File: config.mk
export PLATFORM = asap7
export DESIGN_NAME = mic1_out_uart_tx
export DESIGN_NICKNAME = d
export VERILOG_FILES = /design/src/rtl/mic1_uart_pkg.sv /design/src/rtl/uart_tx_byte.sv /design/src/rtl/mic1_out_uart_tx.sv
export SDC_FILE = /design/constraint.sdc
export NUM_CORES = 1
export LEC_CHECK = 0
export BUFFER_PORTS_ARGS = -buffer_cell BUFx2_ASAP7_75t_R
export CAP_MARGIN = 5
export CORE_UTILIZATION = 31
export CORNER = BC
export CTS_CLUSTER_DIAMETER = 15
export CTS_CLUSTER_SIZE = 14
export DETAILED_ROUTE_END_ITERATION = 8
export MAX_ROUTING_LAYER = M5
export PLACE_DENSITY_LB_ADDON = 0.1
export SLEW_MARGIN = 10
export SYNTH_ARGS = -nofsm -noshare
export SYNTH_HDL_FRONTEND = slang
export SYNTH_HIERARCHICAL = 1
export SYNTH_MINIMUM_KEEP_SIZE = 0
export SYNTH_SLANG_ARGS = --single-unit
File: constraint.sdc
# times in ps, capacitances in fF
create_clock -name clk -period 312 [get_ports clk]
set_input_delay 31.2 -clock clk [delete_from_list [all_inputs] [get_ports clk]]
set_output_delay 31.2 -clock clk [all_outputs]
set_load 0.5 [all_outputs]
File: src/rtl/mic1_uart_pkg.sv
// Shared types and helpers for the mic1 output-word UART reporter.
package mic1_uart_pkg;

  typedef enum logic [1:0] {
    ST_IDLE  = 2'd0,
    ST_START = 2'd1,
    ST_DATA  = 2'd2,
    ST_STOP  = 2'd3
  } uart_state_e;

  localparam logic [7:0] ASCII_CR = 8'h0D;
  localparam logic [7:0] ASCII_LF = 8'h0A;

  // Uppercase hex digit: 0-9 -> '0'-'9', A-F -> 'A'-'F'.
  function automatic logic [7:0] nib2ascii(input logic [3:0] nib);
    return (nib < 4'd10) ? (8'h30 + {4'h0, nib}) : (8'h37 + {4'h0, nib});
  endfunction

  // Character idx of a report line: 8 hex digits (MS nibble first), CR, LF.
  function automatic logic [7:0] frame_char(input logic [31:0] word, input logic [3:0] idx);
    case (idx)
      4'd8:    return ASCII_CR;
      4'd9:    return ASCII_LF;
      default: return nib2ascii(word[{~idx[2:0], 2'b00} +: 4]);
    endcase
  endfunction

endpackage

File: src/rtl/uart_tx_byte.sv
// 8N1 serializer for one byte. A start strobe in IDLE, or on the final
// cycle of a stop bit, loads the next byte so characters run back-to-back.
//
//   state    | meaning
//   ---------+-------------------------------------------
//   ST_IDLE  | line idle high, waiting for i_start
//   ST_START | driving start bit (0)
//   ST_DATA  | driving data bit r_bit, LSB first
//   ST_STOP  | driving stop bit (1); o_done on its last cycle
module uart_tx_byte
  import mic1_uart_pkg::*;
#(
  parameter int CLKS_PER_BIT = 52
) (
  input  logic       clk,
  input  logic       resetn,
  input  logic [7:0] i_byte,
  input  logic       i_start,
  output logic       o_tx,
  output logic       o_done
);

  localparam int BW = (CLKS_PER_BIT > 1) ? $clog2(CLKS_PER_BIT) : 1;
  localparam logic [BW-1:0] BAUD_LAST = BW'(CLKS_PER_BIT - 1);

  uart_state_e   r_state, w_state_nxt;
  logic [BW-1:0] r_baud, w_baud_nxt;
  logic [2:0]    r_bit, w_bit_nxt;
  logic [7:0]    r_byte, w_byte_nxt;
  logic          r_tx, w_tx_nxt;
  logic          w_bit_end;

  assign w_bit_end = (r_baud == BAUD_LAST);
  assign o_done    = (r_state == ST_STOP) && w_bit_end;
  assign o_tx      = r_tx;

  // State, counters and the registered line output.
  always_ff @(posedge clk) begin
    if (!resetn) begin
      r_state <= ST_IDLE;
      r_baud  <= '0;
      r_bit   <= '0;
      r_byte  <= '0;
      r_tx    <= 1'b1;
    end else begin
      r_state <= w_state_nxt;
      r_baud  <= w_baud_nxt;
      r_bit   <= w_bit_nxt;
      r_byte  <= w_byte_nxt;
      r_tx    <= w_tx_nxt;
    end
  end

  // Next-state: advance one bit every CLKS_PER_BIT cycles.
  always_comb begin
    w_state_nxt = r_state;
    w_baud_nxt  = r_baud;
    w_bit_nxt   = r_bit;
    w_byte_nxt  = r_byte;
    w_tx_nxt    = r_tx;
    if (r_state != ST_IDLE) begin
      w_baud_nxt = w_bit_end ? '0 : r_baud + BW'(1);
    end
    case (r_state)
      ST_IDLE: begin
        if (i_start) begin
          w_state_nxt = ST_START;
          w_byte_nxt  = i_byte;
          w_baud_nxt  = '0;
          w_tx_nxt    = 1'b0;
        end
      end
      ST_START: begin
        if (w_bit_end) begin
          w_state_nxt = ST_DATA;
          w_bit_nxt   = 3'd0;
          w_tx_nxt    = r_byte[0];
        end
      end
      ST_DATA: begin
        if (w_bit_end) begin
          if (r_bit == 3'd7) begin
            w_state_nxt = ST_STOP;
            w_tx_nxt    = 1'b1;
          end else begin
            w_bit_nxt = r_bit + 3'd1;
            w_tx_nxt  = r_byte[w_bit_nxt];
          end
        end
      end
      ST_STOP: begin
        if (w_bit_end) begin
          if (i_start) begin
            w_state_nxt = ST_START;
            w_byte_nxt  = i_byte;
            w_tx_nxt    = 1'b0;
          end else begin
            w_state_nxt = ST_IDLE;
            w_tx_nxt    = 1'b1;
          end
        end
      end
      default: begin
        w_state_nxt = ST_IDLE;
        w_tx_nxt    = 1'b1;
      end
    endcase
  end

endmodule

File: src/rtl/mic1_out_uart_tx.sv
// Reports a mic1 output word as an ASCII hex line "XXXXXXXX\r\n" over UART.
// r_char_idx is the character currently on the line; the next character is
// handed to the serializer on the cycle its predecessor's stop bit ends.
module mic1_out_uart_tx
  import mic1_uart_pkg::*;
#(
  parameter int CLKS_PER_BIT = 52
) (
  input  logic        clk,
  input  logic        resetn,
  input  logic [31:0] word_i,
  input  logic        valid_i,
  output logic        ready_o,
  output logic        tx_o,
  output logic        busy_o
);

  logic        r_busy;
  logic [3:0]  r_char_idx;
  logic [31:0] r_word;

  logic        w_accept;
  logic        w_last_char;
  logic        w_start;
  logic        w_done;
  logic [7:0]  w_byte;

  assign w_accept    = valid_i && !r_busy;
  assign w_last_char = (r_char_idx == 4'd9);
  assign w_start     = w_accept || (w_done && !w_last_char);
  // First character comes straight from word_i: r_word is loaded on the same edge.
  assign w_byte      = w_accept ? frame_char(word_i, 4'd0)
                                : frame_char(r_word, r_char_idx + 4'd1);

  assign ready_o = !r_busy;
  assign busy_o  = r_busy;

  // Frame sequencing: capture on handshake, step through the 10 characters.
  always_ff @(posedge clk) begin
    if (!resetn) begin
      r_busy     <= 1'b0;
      r_char_idx <= '0;
      r_word     <= '0;
    end else if (w_accept) begin
      r_busy     <= 1'b1;
      r_char_idx <= '0;
      r_word     <= word_i;
    end else if (w_done) begin
      if (w_last_char) begin
        r_busy     <= 1'b0;
        r_char_idx <= '0;
      end else begin
        r_char_idx <= r_char_idx + 4'd1;
      end
    end
  end

  uart_tx_byte #(
    .CLKS_PER_BIT(CLKS_PER_BIT)
  ) u_tx_byte (
    .clk     (clk),
    .resetn  (resetn),
    .i_byte  (w_byte),
    .i_start (w_start),
    .o_tx    (tx_o),
    .o_done  (w_done)
  );

endmodule
==> results of run 1 <==
## where the power goes
part | switching, mW | internal (mW)
Combinational | 0.0513 | 0.0636
Clock | 0.103 | 0.109
Sequential | 0.0141 | 0.299
## metrics by stage
stage	power (mW)	utilization	setup slack (ps)
finish	0.6404	0.3481	37.22
CTS	0.6475	0.3481	34.47
floorplan	0.4205	-	60.10
detailed placement	0.4378	0.3376	32.41
global placement	0.4376	0.3376	38.05
global route	0.6611	0.3481	23.28
## layout by cell type, fill, tap and decap left out, types with 2 or more instances in the layout
cell type and count:
AND2x2 15, AND3x1 11, AND4x1 5, AO211x2 4, AO21x1 12, AO32x1 8, AOI21x1 11, BUFx2 39
BUFx3 8, BUFx4 9, DFFHQNx1 57, INVx1 39, INVx3 2, NAND2x1 48, NOR2x1 6, OA211x2 55
OA21x2 18, OAI21x1 4, OR2x2 14, OR3x1 11, OR4x1 4, OR5x1 2, XNOR2x2 4
## state kept, by name, summed over array words and instances, names as in the netlist
name	flops
r_word	32
u_tx_byte/r_byte	8
u_tx_byte/o_tx	1
u_tx_byte/r_state	2
u_tx_byte/r_baud	6
r_char_idx	4
u_tx_byte/r_bit	3
busy_o	1
## synth_stat cells (4+ instances only)
| cell type | number |
|---|---|
| DFFHQNx1 | 57 |
| OR4x1 | 4 |
| INVx1 | 39 |
| AND4x1 | 5 |
| NAND2x1 | 48 |
| XNOR2x2 | 4 |
| AO211x2 | 4 |
| BUFx6f | 6 |
| AND2x2 | 15 |
| OR2x2 | 14 |
| BUFx2 | 16 |
| AO21x1 | 12 |
| OA211x2 | 55 |
| AOI21x1 | 11 |
| OA21x2 | 18 |
| AO32x1 | 8 |
| NOR2x1 | 6 |
| OR3x1 | 11 |
| OAI21x1 | 4 |
| AND3x1 | 11 |
## per-layer routing
layer  vias to the layer above  global-route usage  share of wire
M1                        1357                   -              -
M2                        1733              0.1214           0.44
M3                          96              0.1098           0.49
M4                          32             0.02037          0.043
M5                           0             0.02202          0.034
M6                           0                   -              0
M7                           -                   -              0
## layout make-up
cell class	instances	area, um^2	share of cell area
multi-input combinational	246	26.05	0.5004
clock inverter	2	0.1458	0.002800
clock buffer	13	1.414	0.02716
tie	1	0.04374	0.0008401
inverter	40	1.764	0.03388
sequential	57	16.62	0.3192
timing repair buffer	45	3.397	0.06525
tap	90	2.624	0.05041
## cells by family after synthesis
kind of cell,count (synthesis),synth area share
flops,57,0.3511
simple gates,123,0.2396
compound gates,118,0.2938
buf+inv,67,0.09763
other cells,1,0.0009239
xor+xnor,5,0.01694
## worst max-delay path, stage by stage, from the launching register on
cell,delay [ps]
DFFHQNx1,50
OR2x6,28
OR5x1,37
INVx1,19
AO21x1,24
INVx1,15
AO21x1,50
NAND2x1,18
OA211x2,21
## final timing paths
path / to / from
setup / recovery: u_tx_byte/r_byte[3] / u_tx_byte/r_baud[0]
hold / removal: r_word[26] / word_i[26]
setup reg to reg: u_tx_byte/r_byte[3] / u_tx_byte/r_baud[0]
hold reg to reg: u_tx_byte/o_tx / u_tx_byte/o_tx
==> metrics.yaml, run 1 <==
sta:
  hold_slack_ps: 3.994
  setup_viol: 0
  post-route-min-period_ps: 274.8
  fin_skew_ps: 2.677
  worstMarginPinSlew_ps: 127.4
  fmax_mhz: 3639
  finalMaxSlewViolations: 0
  relSlewSlack: 0.6020
  fin_crit_sh: 0.8807
  rsz0062_at_grt: "no"
  tns_ps: 0
  hold_viol: 0
place:
  io_buffers: 37
  dp.cells: 479
  placed_cell_area_um2: 50.51
  dpl.hpwl_um: 646.2
  gp_congestion: 0.5536
synthesis:
  netlist.area_leader.share: 0.3511
  synth_ff_type: "DFFHQNx1"
  avgSynthCellArea_um2: 0.1276
  yosysTopAreaCell: "DFFHQNx1"
  syn_area_um2: 47.34
  ys_ff_latch: 57
  synth_area_leaders: "DFFHQNx1 (35%), OA211x2 (14%), NAND2x1 (8.9%), OA21x2 (3.9%), INVx1 (3.6%)"
  ys_warn_count: 33
  yosysUniqueCellTypes: 40
  netlist_instances: 371
  synth.yosys.seq_area_share: 0.3511
  async_flop_share: 0
  syn_nets: 406
setup_path:
  end_kind: "flop"
  cp.required_ps: 350
  crit_type: "reg2reg"
  r2r_setup_slack_ps: 37
  worstPathMaxFanout: 16
  reg2reg_depth: 8
  critPathArrivalTime_ps: 313
  start_kind: "flop"
floorplanning:
  chipHeight_um: 14.36
  die-area_um2: 206.1
  placementRows: 45
  die_w_um: 14.36
  io_pins: 38
  core-area_um2: 149.6
  start_util: 0.3165
finish:
  finish.instance_area_um2: 52.07
  nNetsFinal: 435
  area_growth_pct: 9.979
  finalNonFillerCells: 494
  nFillCells: 775
  drive_gt1_frac: 0.4431
  antenna_cells: 0
power_and_ir_drop:
  p_per_area_mw_per_mm2: 12300
  irDropWorstVdd_uv: 2666
  leakagePower_nw: 32.43
detailed_routing:
  wl_m3_um: 434
  wl_m2_um: 390
  drt-initial-drc-count: 72
  via_per_inst: 6.514
  wire_per_inst_um: 1.806
  wirelength_um: 892
  drtPass1Iterations: 3
  drtAntennaViolNets: 0
  route.m4.wl_um: 38
  drc: 0
  vias: 3218
clocking:
  clk_pin_slew_ps: 15
  cts_buffers: 9
  insertion_delay_ps: 46
  cts_resized: 0
  cts_hold_buf: 0
  cts.sinks: 57
  cts_setup_buffers: 0
  cts_tree: "built"
  h-tree-depth: 3
  ctsLongestPathBuffers: 2
  clockRootBuffer: "BUFx4"
global_route:
  grt_pass1_vias: 3170
  grt_max_degree: 56
  grt_use_total: 0.07284
  grt_overflow_total: 0
  grt_pass1_wl_mm: 1.475
job:
  maxCapViolations: 0
hold_path:
  hold_class: "in2reg"
  min_path_cells: 2
status:
  status: "finished, final reports clean"
Power figures use the tool's default switching activity.
==> run 2: changes to the inputs <==
- SYNTH_HIERARCHICAL: 1 -> unset
- SYNTH_MINIMUM_KEEP_SIZE: 0 -> unset
==> run 2 against run 1 <==
Against the previous run:
- clock power fell by 25%
- first-iteration DRC count rose by 11%
- highest routed layer unchanged
- clock-buffer cell count shrank 6
- final cell count grew 0.61%
- largest cell class unchanged
- combinational power is essentially flat
==> metrics.yaml, run 2 <==
detailed_routing:
  wl_m2_um: 411  # +5.4%
  wl_m3_um: 426  # -1.8%
  wire_per_inst_um: 1.815  # +0.51%
  drtPass1Iterations: 2  # -1
  drt-initial-drc-count: 80  # +11%
  dr.max_layer_used: "M5"
  vias: 3265  # +1.5%
  route.m4.wl_um: 36  # -5.3%
  wirelength_um: 902  # +1.1%
  drc: 0  # unchanged
  drtAntennaViolNets: 0  # unchanged
  via_per_inst: 6.569  # +0.85%
synthesis:
  async_flop_share: 0  # unchanged
  netlist.area_leader.share: 0.3502  # -0.0008864
  syn_nets: 408  # +0.49%
  netlist_instances: 373  # +0.54%
  synth_most_common_cell: "DFFHQNx1"
  syn_area_um2: 45.80  # -3.3%
  ys_ff_latch: 55  # -3.5%
  synth_area_leaders: "DFFHQNx1 (35%), OA211x2 (14%), NAND2x1 (9.0%), AND3x1 (4.0%), OR2x2 (4.0%)"
  synth_commonest_cells: "DFFHQNx1 (55), OA211x2 (54), NAND2x1 (47), INVx1 (35)"
  avgSynthCellArea_um2: 0.1228  # -3.8%
  yosysUniqueCellTypes: 32  # -20%
  yosysTopAreaCell: "DFFHQNx1"
  ys_warn_count: 1  # -97%
  synth_ff_type: "DFFHQNx1"
  synth.yosys.seq_area_share: 0.3502  # -0.0008864
finish:
  regMostFlops: "r_word"
  mostFrequentLayoutCells: "DFFHQNx1 (55), OA211x2 (54), NAND2x1 (47), BUFx2 (45), INVx1 (35)"
  drive_gt1_frac: 0.4083  # -0.03476
  largest_reg_flops: 32  # unchanged
  finalNonFillerCells: 497  # +0.61%
  nNetsFinal: 443  # +1.8%
  mostFrequentLayoutCell: "DFFHQNx1"
  reg_top3: "r_word: 32 flops, u_tx_byte.r_baud: 6 flops, u_tx_byte.r_byte: 6 flops"
  antenna_cells: 0  # unchanged
  area_growth_pct: 11.52
clocking:
  clockRootBuffer: "BUFx4"
  ctsLongestPathBuffers: 2  # unchanged
  cts_resized: 0  # unchanged
  h-tree-depth: 2  # -1
  cts_setup_buffers: 0  # unchanged
  cts.sinks: 55  # -3.5%
  cts_tree: "built"
  insertion_delay_ps: 46  # about the same
  clk_pin_slew_ps: 22  # +7 ps
  cts_buffers: 5  # -4
  cts_hold_buf: 0  # unchanged
sta:
  hold_viol: 0  # unchanged
  worstMarginPinSlew_ps: 94.19  # -33.19 ps
  relSlewSlack: 0.7057  # +0.1037
  fin_skew_ps: 3.365  # +0.6878 ps
  setup_slack_ps: 66.13  # +28.91 ps
  hold_slack_ps: 3.001  # -0.9935 ps
  fin_crit_sh: 0.7880  # -0.09267
  setup_viol: 0  # unchanged
  fmax_mhz: 4067  # +12%
  rsz0062_at_grt: "no"
  tns_ps: 0  # unchanged
  post-route-min-period_ps: 245.9  # -28.91 ps
  finalMaxSlewViolations: 0  # unchanged
power_and_ir_drop:
  power.internal_mw: 0.4167  # -12%
  p_per_area_mw_per_mm2: 11150  # -9.3%
  power_frac_seq: 0.525  # +0.036
  irDropWorstVdd_uv: 2362  # -11%
  p_total_mw: 0.5696  # -11%
  leakagePower_nw: 32.70  # +0.82%
  sw_frac_of_total: 0.2684  # +0.004926
  pwr-share-comb: 0.199  # +0.019
  clockPowerShare: 0.277  # -0.055
  p_sw_mw: 0.1529  # -9.4%
floorplanning:
  io_pins: 38  # unchanged
  chipHeight_um: 14.15  # -1.4%
  start_util: 0.3187  # +0.002222
  die_w_um: 14.15  # -1.4%
  die-area_um2: 200.3  # -2.8%
  core-area_um2: 143.7  # -3.9%
  placementRows: 44  # -2.2%
global_route:
  grt_pass1_vias: 3074  # -3.0%
  grt_use_total: 0.07696  # +0.004116
  grt_overflow_total: 0  # unchanged
  grt_max_degree: 51  # -8.9%
  grt_pass1_wl_mm: 1.492  # +1.2%
setup_path:
  slowest_stage: "DFFHQNx1"
  end_kind: "flop"
  r2r_setup_slack_ps: 66  # +29 ps
  start_kind: "flop"
  worstPathMaxFanout: 31  # +15
  critPathArrivalTime_ps: 285  # -28 ps
  crit_path_cell_trace: "BUFx6f > NAND2x1 > OA211x2 > OR4x1 > AOI22x1 > XNOR2x1 > AO21x1 > AND4x2"
  crit_type: "reg2reg"
  slowest_delay_ps: 60  # +10 ps
  cp.required_ps: 351  # about the same
  timing.critical_path.buf_inv: 1  # -1
  critPathTopFamily: "simple AND/OR/NAND/NOR gates"
hold_path:
  hold_class: "in2reg"
place:
  io_buffers: 37  # unchanged
  dpl_worst_slack_ps: 63.58  # +31.17 ps
  dpl.hpwl_um: 666.2  # +3.1%
  dp.cells: 481  # +0.42%
  gp_congestion: 0.5762  # +4.1%
status:
  status: "finished, final reports clean"
job:
  maxCapViolations: 0  # unchanged
==> run 2: cell types whose count changed in the layout (fill, tap and decap cells not counted), sizes merged, moves of 4 or more <==
cell and change:
OR4 +6, AO211 -4, AND3 +10, AOI21 -6, OR2 +6, AO32 -8, NOR2 +5, AND2 -7
AO21 +8
==> run 2: cells by family after synthesis <==
group / count (synthesis) / share of synthesized area
AO/OA/AOI/OAI: 109 / 0.2684
buffers and inverters: 61 / 0.08309
flip-flops: 55 / 0.3502
XOR/XNOR: 4 / 0.01433
AND/OR/NAND/NOR: 144 / 0.2840
==> run 2: through the flow <==
stage	utilization	instance area, um^2
final	0.3554	51.07
after global routing	0.3554	51.07
after CTS	0.3514	50.49
after detailed placement	0.3449	49.56
after global placement	0.3449	49.56
after floorplan	-	45.80
==> run 2: layout make-up <==
class,instances,area (um^2)
fillers,733,92.63
multi-input cells,257,25.95
flip-flops and latches,55,16.04
repair buffers,51,3.864
well taps,88,2.566
inverters,38,1.720
clock buffers,7,0.8602
clock inverters,1,0.07290
==> run 2: final timing paths <==
path                         endpoint  cells past startpoint           startpoint
setup / recovery  u_tx_byte.r_byte[0]                      8        r_char_idx[1]
setup reg to reg  u_tx_byte.r_byte[0]                      8        r_char_idx[1]
hold / removal             r_word[16]                      2           word_i[16]
hold reg to reg   u_tx_byte.r_byte[1]                      2  u_tx_byte.r_byte[1]
==> run 2: routing by layer <==
layer	global-route usage	vias to the layer above
M1	-	1377
M2	0.1389	1754
M3	0.1139	108
M4	0.01490	26
M5	0.02081	0
M6	-	0
M7	-	-
==> run 2: power groups by stage <==
stage | registers, mW | clock network [mW] | logic [mW]
6_report | 0.299 | 0.158 | 0.113
5_1_grt | 0.300 | 0.172 | 0.120
4_1_cts | 0.299 | 0.163 | 0.112
3_5_place_dp | 0.309 | 0 | 0.112
3_3_place_gp | 0.310 | 0 | 0.112
2_1_floorplan | 0.307 | 0 | 0.0931
==> run 3: changes to the inputs <==
- clock period: 312 -> 240 ps (I/O delays scaled with it)
==> run 3 against run 2 <==
Against the previous run:
- the flow now finishes with violations (setup timing)
- design area up 3.4%
- core utilization up 1.2 points
- register-to-register slack worse by 66 ps
- sequential share of layout area down 1.0 points
- via count up 4.1%
- first-iteration DRC count up 11%
- clock-buffer cell count up 1
- combinational power up 36%
- sequential power up 29%
- power up 28%
- critical path type unchanged
==> metrics.yaml, run 3 (same netlist as run 2, synthesis figures left out) <==
power_and_ir_drop:
  pwr-share-comb: 0.211  # +0.012
  clockPowerShare: 0.258  # -0.019
  power_frac_seq: 0.531  # +0.006
  sw_frac_of_total: 0.2721  # +0.003668
  p_total_mw: 0.7296  # +28%
  p_sw_mw: 0.1985  # +30%
  p_per_area_mw_per_mm2: 13820  # +24%
  leakagePower_nw: 35.01  # +7.1%
  power.internal_mw: 0.5311  # +27%
  irDropWorstVdd_uv: 3437  # +45%
floorplanning:
  io_pins: 38  # unchanged
  chipHeight_um: 14.15  # unchanged
  placementRows: 44  # unchanged
  core-area_um2: 143.7  # unchanged
  die-area_um2: 200.3  # unchanged
  die_w_um: 14.15  # unchanged
  start_util: 0.3187  # unchanged
sta:
  post-route-min-period_ps: 240.2  # -5.708 ps
  setup_viol: 1  # +1
  worstMarginPinSlew_ps: 80.49  # -13.69 ps
  setup_slack_ps: -0.1604  # -66.29 ps
  relSlewSlack: 0.7485  # +0.04279
  fmax_mhz: 4164  # +2.4%
  hold_slack_ps: 7.813  # +4.812 ps
  hold_viol: 0  # unchanged
  rsz0062_at_grt: "no"
  fin_crit_sh: 1.001  # +0.2126
  finalMaxSlewViolations: 0  # unchanged
  fin_skew_ps: 2.743  # -0.6220 ps
setup_path:
  end_kind: "flop"
  slowest_delay_ps: 45  # -15 ps
  crit_start: "r_char_idx[1]"
  slowest_stage: "DFFHQNx1"
  critPathArrivalTime_ps: 278  # -6 ps
  worstPathMaxFanout: 36  # +16%
  crit_path_cell_trace: "BUFx24 > NOR2x1 > XNOR2x2 > OA21x2 > AOI22x1 > XNOR2x1 > AO21x1 > AND4x2"
  cp.required_ps: 278  # -73 ps
  start_kind: "flop"
  worst_r2r_startpoint: "r_char_idx[1]"
  crit_type: "reg2reg"
detailed_routing:
  wirelength_um: 919  # +1.9%
  dr.max_layer_used: "M5"
  wl_m3_um: 438  # +2.8%
  via_per_inst: 6.598  # +0.44%
  drtPass1Iterations: 4  # +2
  drtAntennaViolNets: 0  # unchanged
  vias: 3398  # +4.1%
  drc: 0  # unchanged
  wl_m2_um: 416  # +1.2%
  wire_per_inst_um: 1.784  # -1.7%
  drt-initial-drc-count: 89  # +11%
  route.m4.wl_um: 36  # unchanged
finish:
  mostFrequentLayoutCells: "DFFHQNx1 (55), BUFx2 (55), OA211x2 (54), NAND2x1 (47), INVx1 (35)"
  largest_reg_flops: 32  # unchanged
  finish.instance_area_um2: 52.81  # +3.4%
  regMostFlops: "r_word"
  seq_area_um2: 16.04  # unchanged
  area_growth_pct: 15.31
  nNetsFinal: 461  # +4.1%
  reg_top3: "r_word: 32 flops, u_tx_byte.r_baud: 6 flops, u_tx_byte.r_byte: 6 flops"
  nFillCells: 726  # -0.95%
  multiInputGateArea_um2: 25.95  # unchanged
  fin_util: 0.3675  # +0.01207
  antenna_cells: 0  # unchanged
  drive_gt1_frac: 0.4333  # +0.02494
clocking:
  insertion_delay_ps: 46  # about the same
  h-tree-depth: 2  # unchanged
  cts_resized: 0  # unchanged
  cts_tree: "built"
  cts.sinks: 55  # unchanged
  clockRootBuffer: "BUFx4"
  cts_buffers: 5  # unchanged
  ctsLongestPathBuffers: 2  # unchanged
  clk_pin_slew_ps: 23  # about the same
place:
  placed_cell_area_um2: 50.58  # +2.1%
  io_buffers: 37  # unchanged
  dpl.hpwl_um: 671.1  # +0.74%
  gp_congestion: 0.5808  # +0.80%
job:
  maxCapViolations: 0  # unchanged
global_route:
  grt_pass1_vias: 3255  # +5.9%
  grt_pass1_wl_mm: 1.531  # +2.6%
  grt_max_degree: 48  # -5.9%
  grt_overflow_total: 0  # unchanged
  grt_use_total: 0.07854  # +0.001587
status:
  status: "finished, violations left"
  violations: "setup timing"
hold_path:
  hp-start: "word_i[10]"
  hold_class: "in2reg"
[run 3: repair_timing]
item | 4_1_cts | 5_1_grt
hold endpoints to repair | 17 | 0
hold buffers | 17 | 0
setup endpoints to repair | 0 | 1
setup buffers | 0 | 2
[run 3: power groups by stage]
stage               clock [mW]  sequential, mW  combinational [mW]
floorplan                    0           0.399               0.121
global placement             0           0.401               0.149
detailed placement           0           0.401               0.148
CTS                      0.194           0.388               0.155
global route             0.203           0.389               0.163
finish                   0.188           0.387               0.154
[run 3: area by class of cell]
type / count / share of cell area
repair buffers: 69 / 0.1082
clock buffers: 8 / 0.01546
multi-input cells: 257 / 0.4914
well taps: 88 / 0.04859
flip-flops and latches: 55 / 0.3037
inverters: 38 / 0.03258
[run 3: path summary, 6_finish.rpt]
path | slack, ps | to | cells past startpoint
worst max register to register | -0.2 | u_tx_byte.r_byte[0] | 8
worst max-delay path | -0.2 | u_tx_byte.r_byte[0] | 8
worst min-delay path | 8 | r_word[10] | 3
worst min register to register | 44 | u_tx_byte.r_byte[1] | 2
[run 3: per-layer routing]
layer  GRT usage  vias to the layer above
M3        0.1182                      125
M4       0.01470                       26
M5       0.02123                        0
M6             -                        0
M1             -                     1414
M7             -                        -
M2        0.1397                     1833
[run 3: per-stage QoR]
stage | TNS [ps] | worst slack (ps) | instances
after global placement | 0 | 9.068 | 488
after floorplan | 0 | 12.94 | 373
after global routing | 0 | 1.309 | 515
after detailed placement | 0 | 6.350 | 488
after CTS | 0 | 8.887 | 513
final | -0.1604 | -0.1604 | 515
[run 3: critical path, delay by kind of cell, from the launching register on]
| kind | cells | cell delay (ps) |
|---|---|---|
| AND/OR/NAND/NOR | 2 | 45 |
| flip-flops | 1 | 45 |
| buffers and inverters | 1 | 26 |
| AO/OA/AOI/OAI | 3 | 49 |
| XOR/XNOR | 2 | 57 |
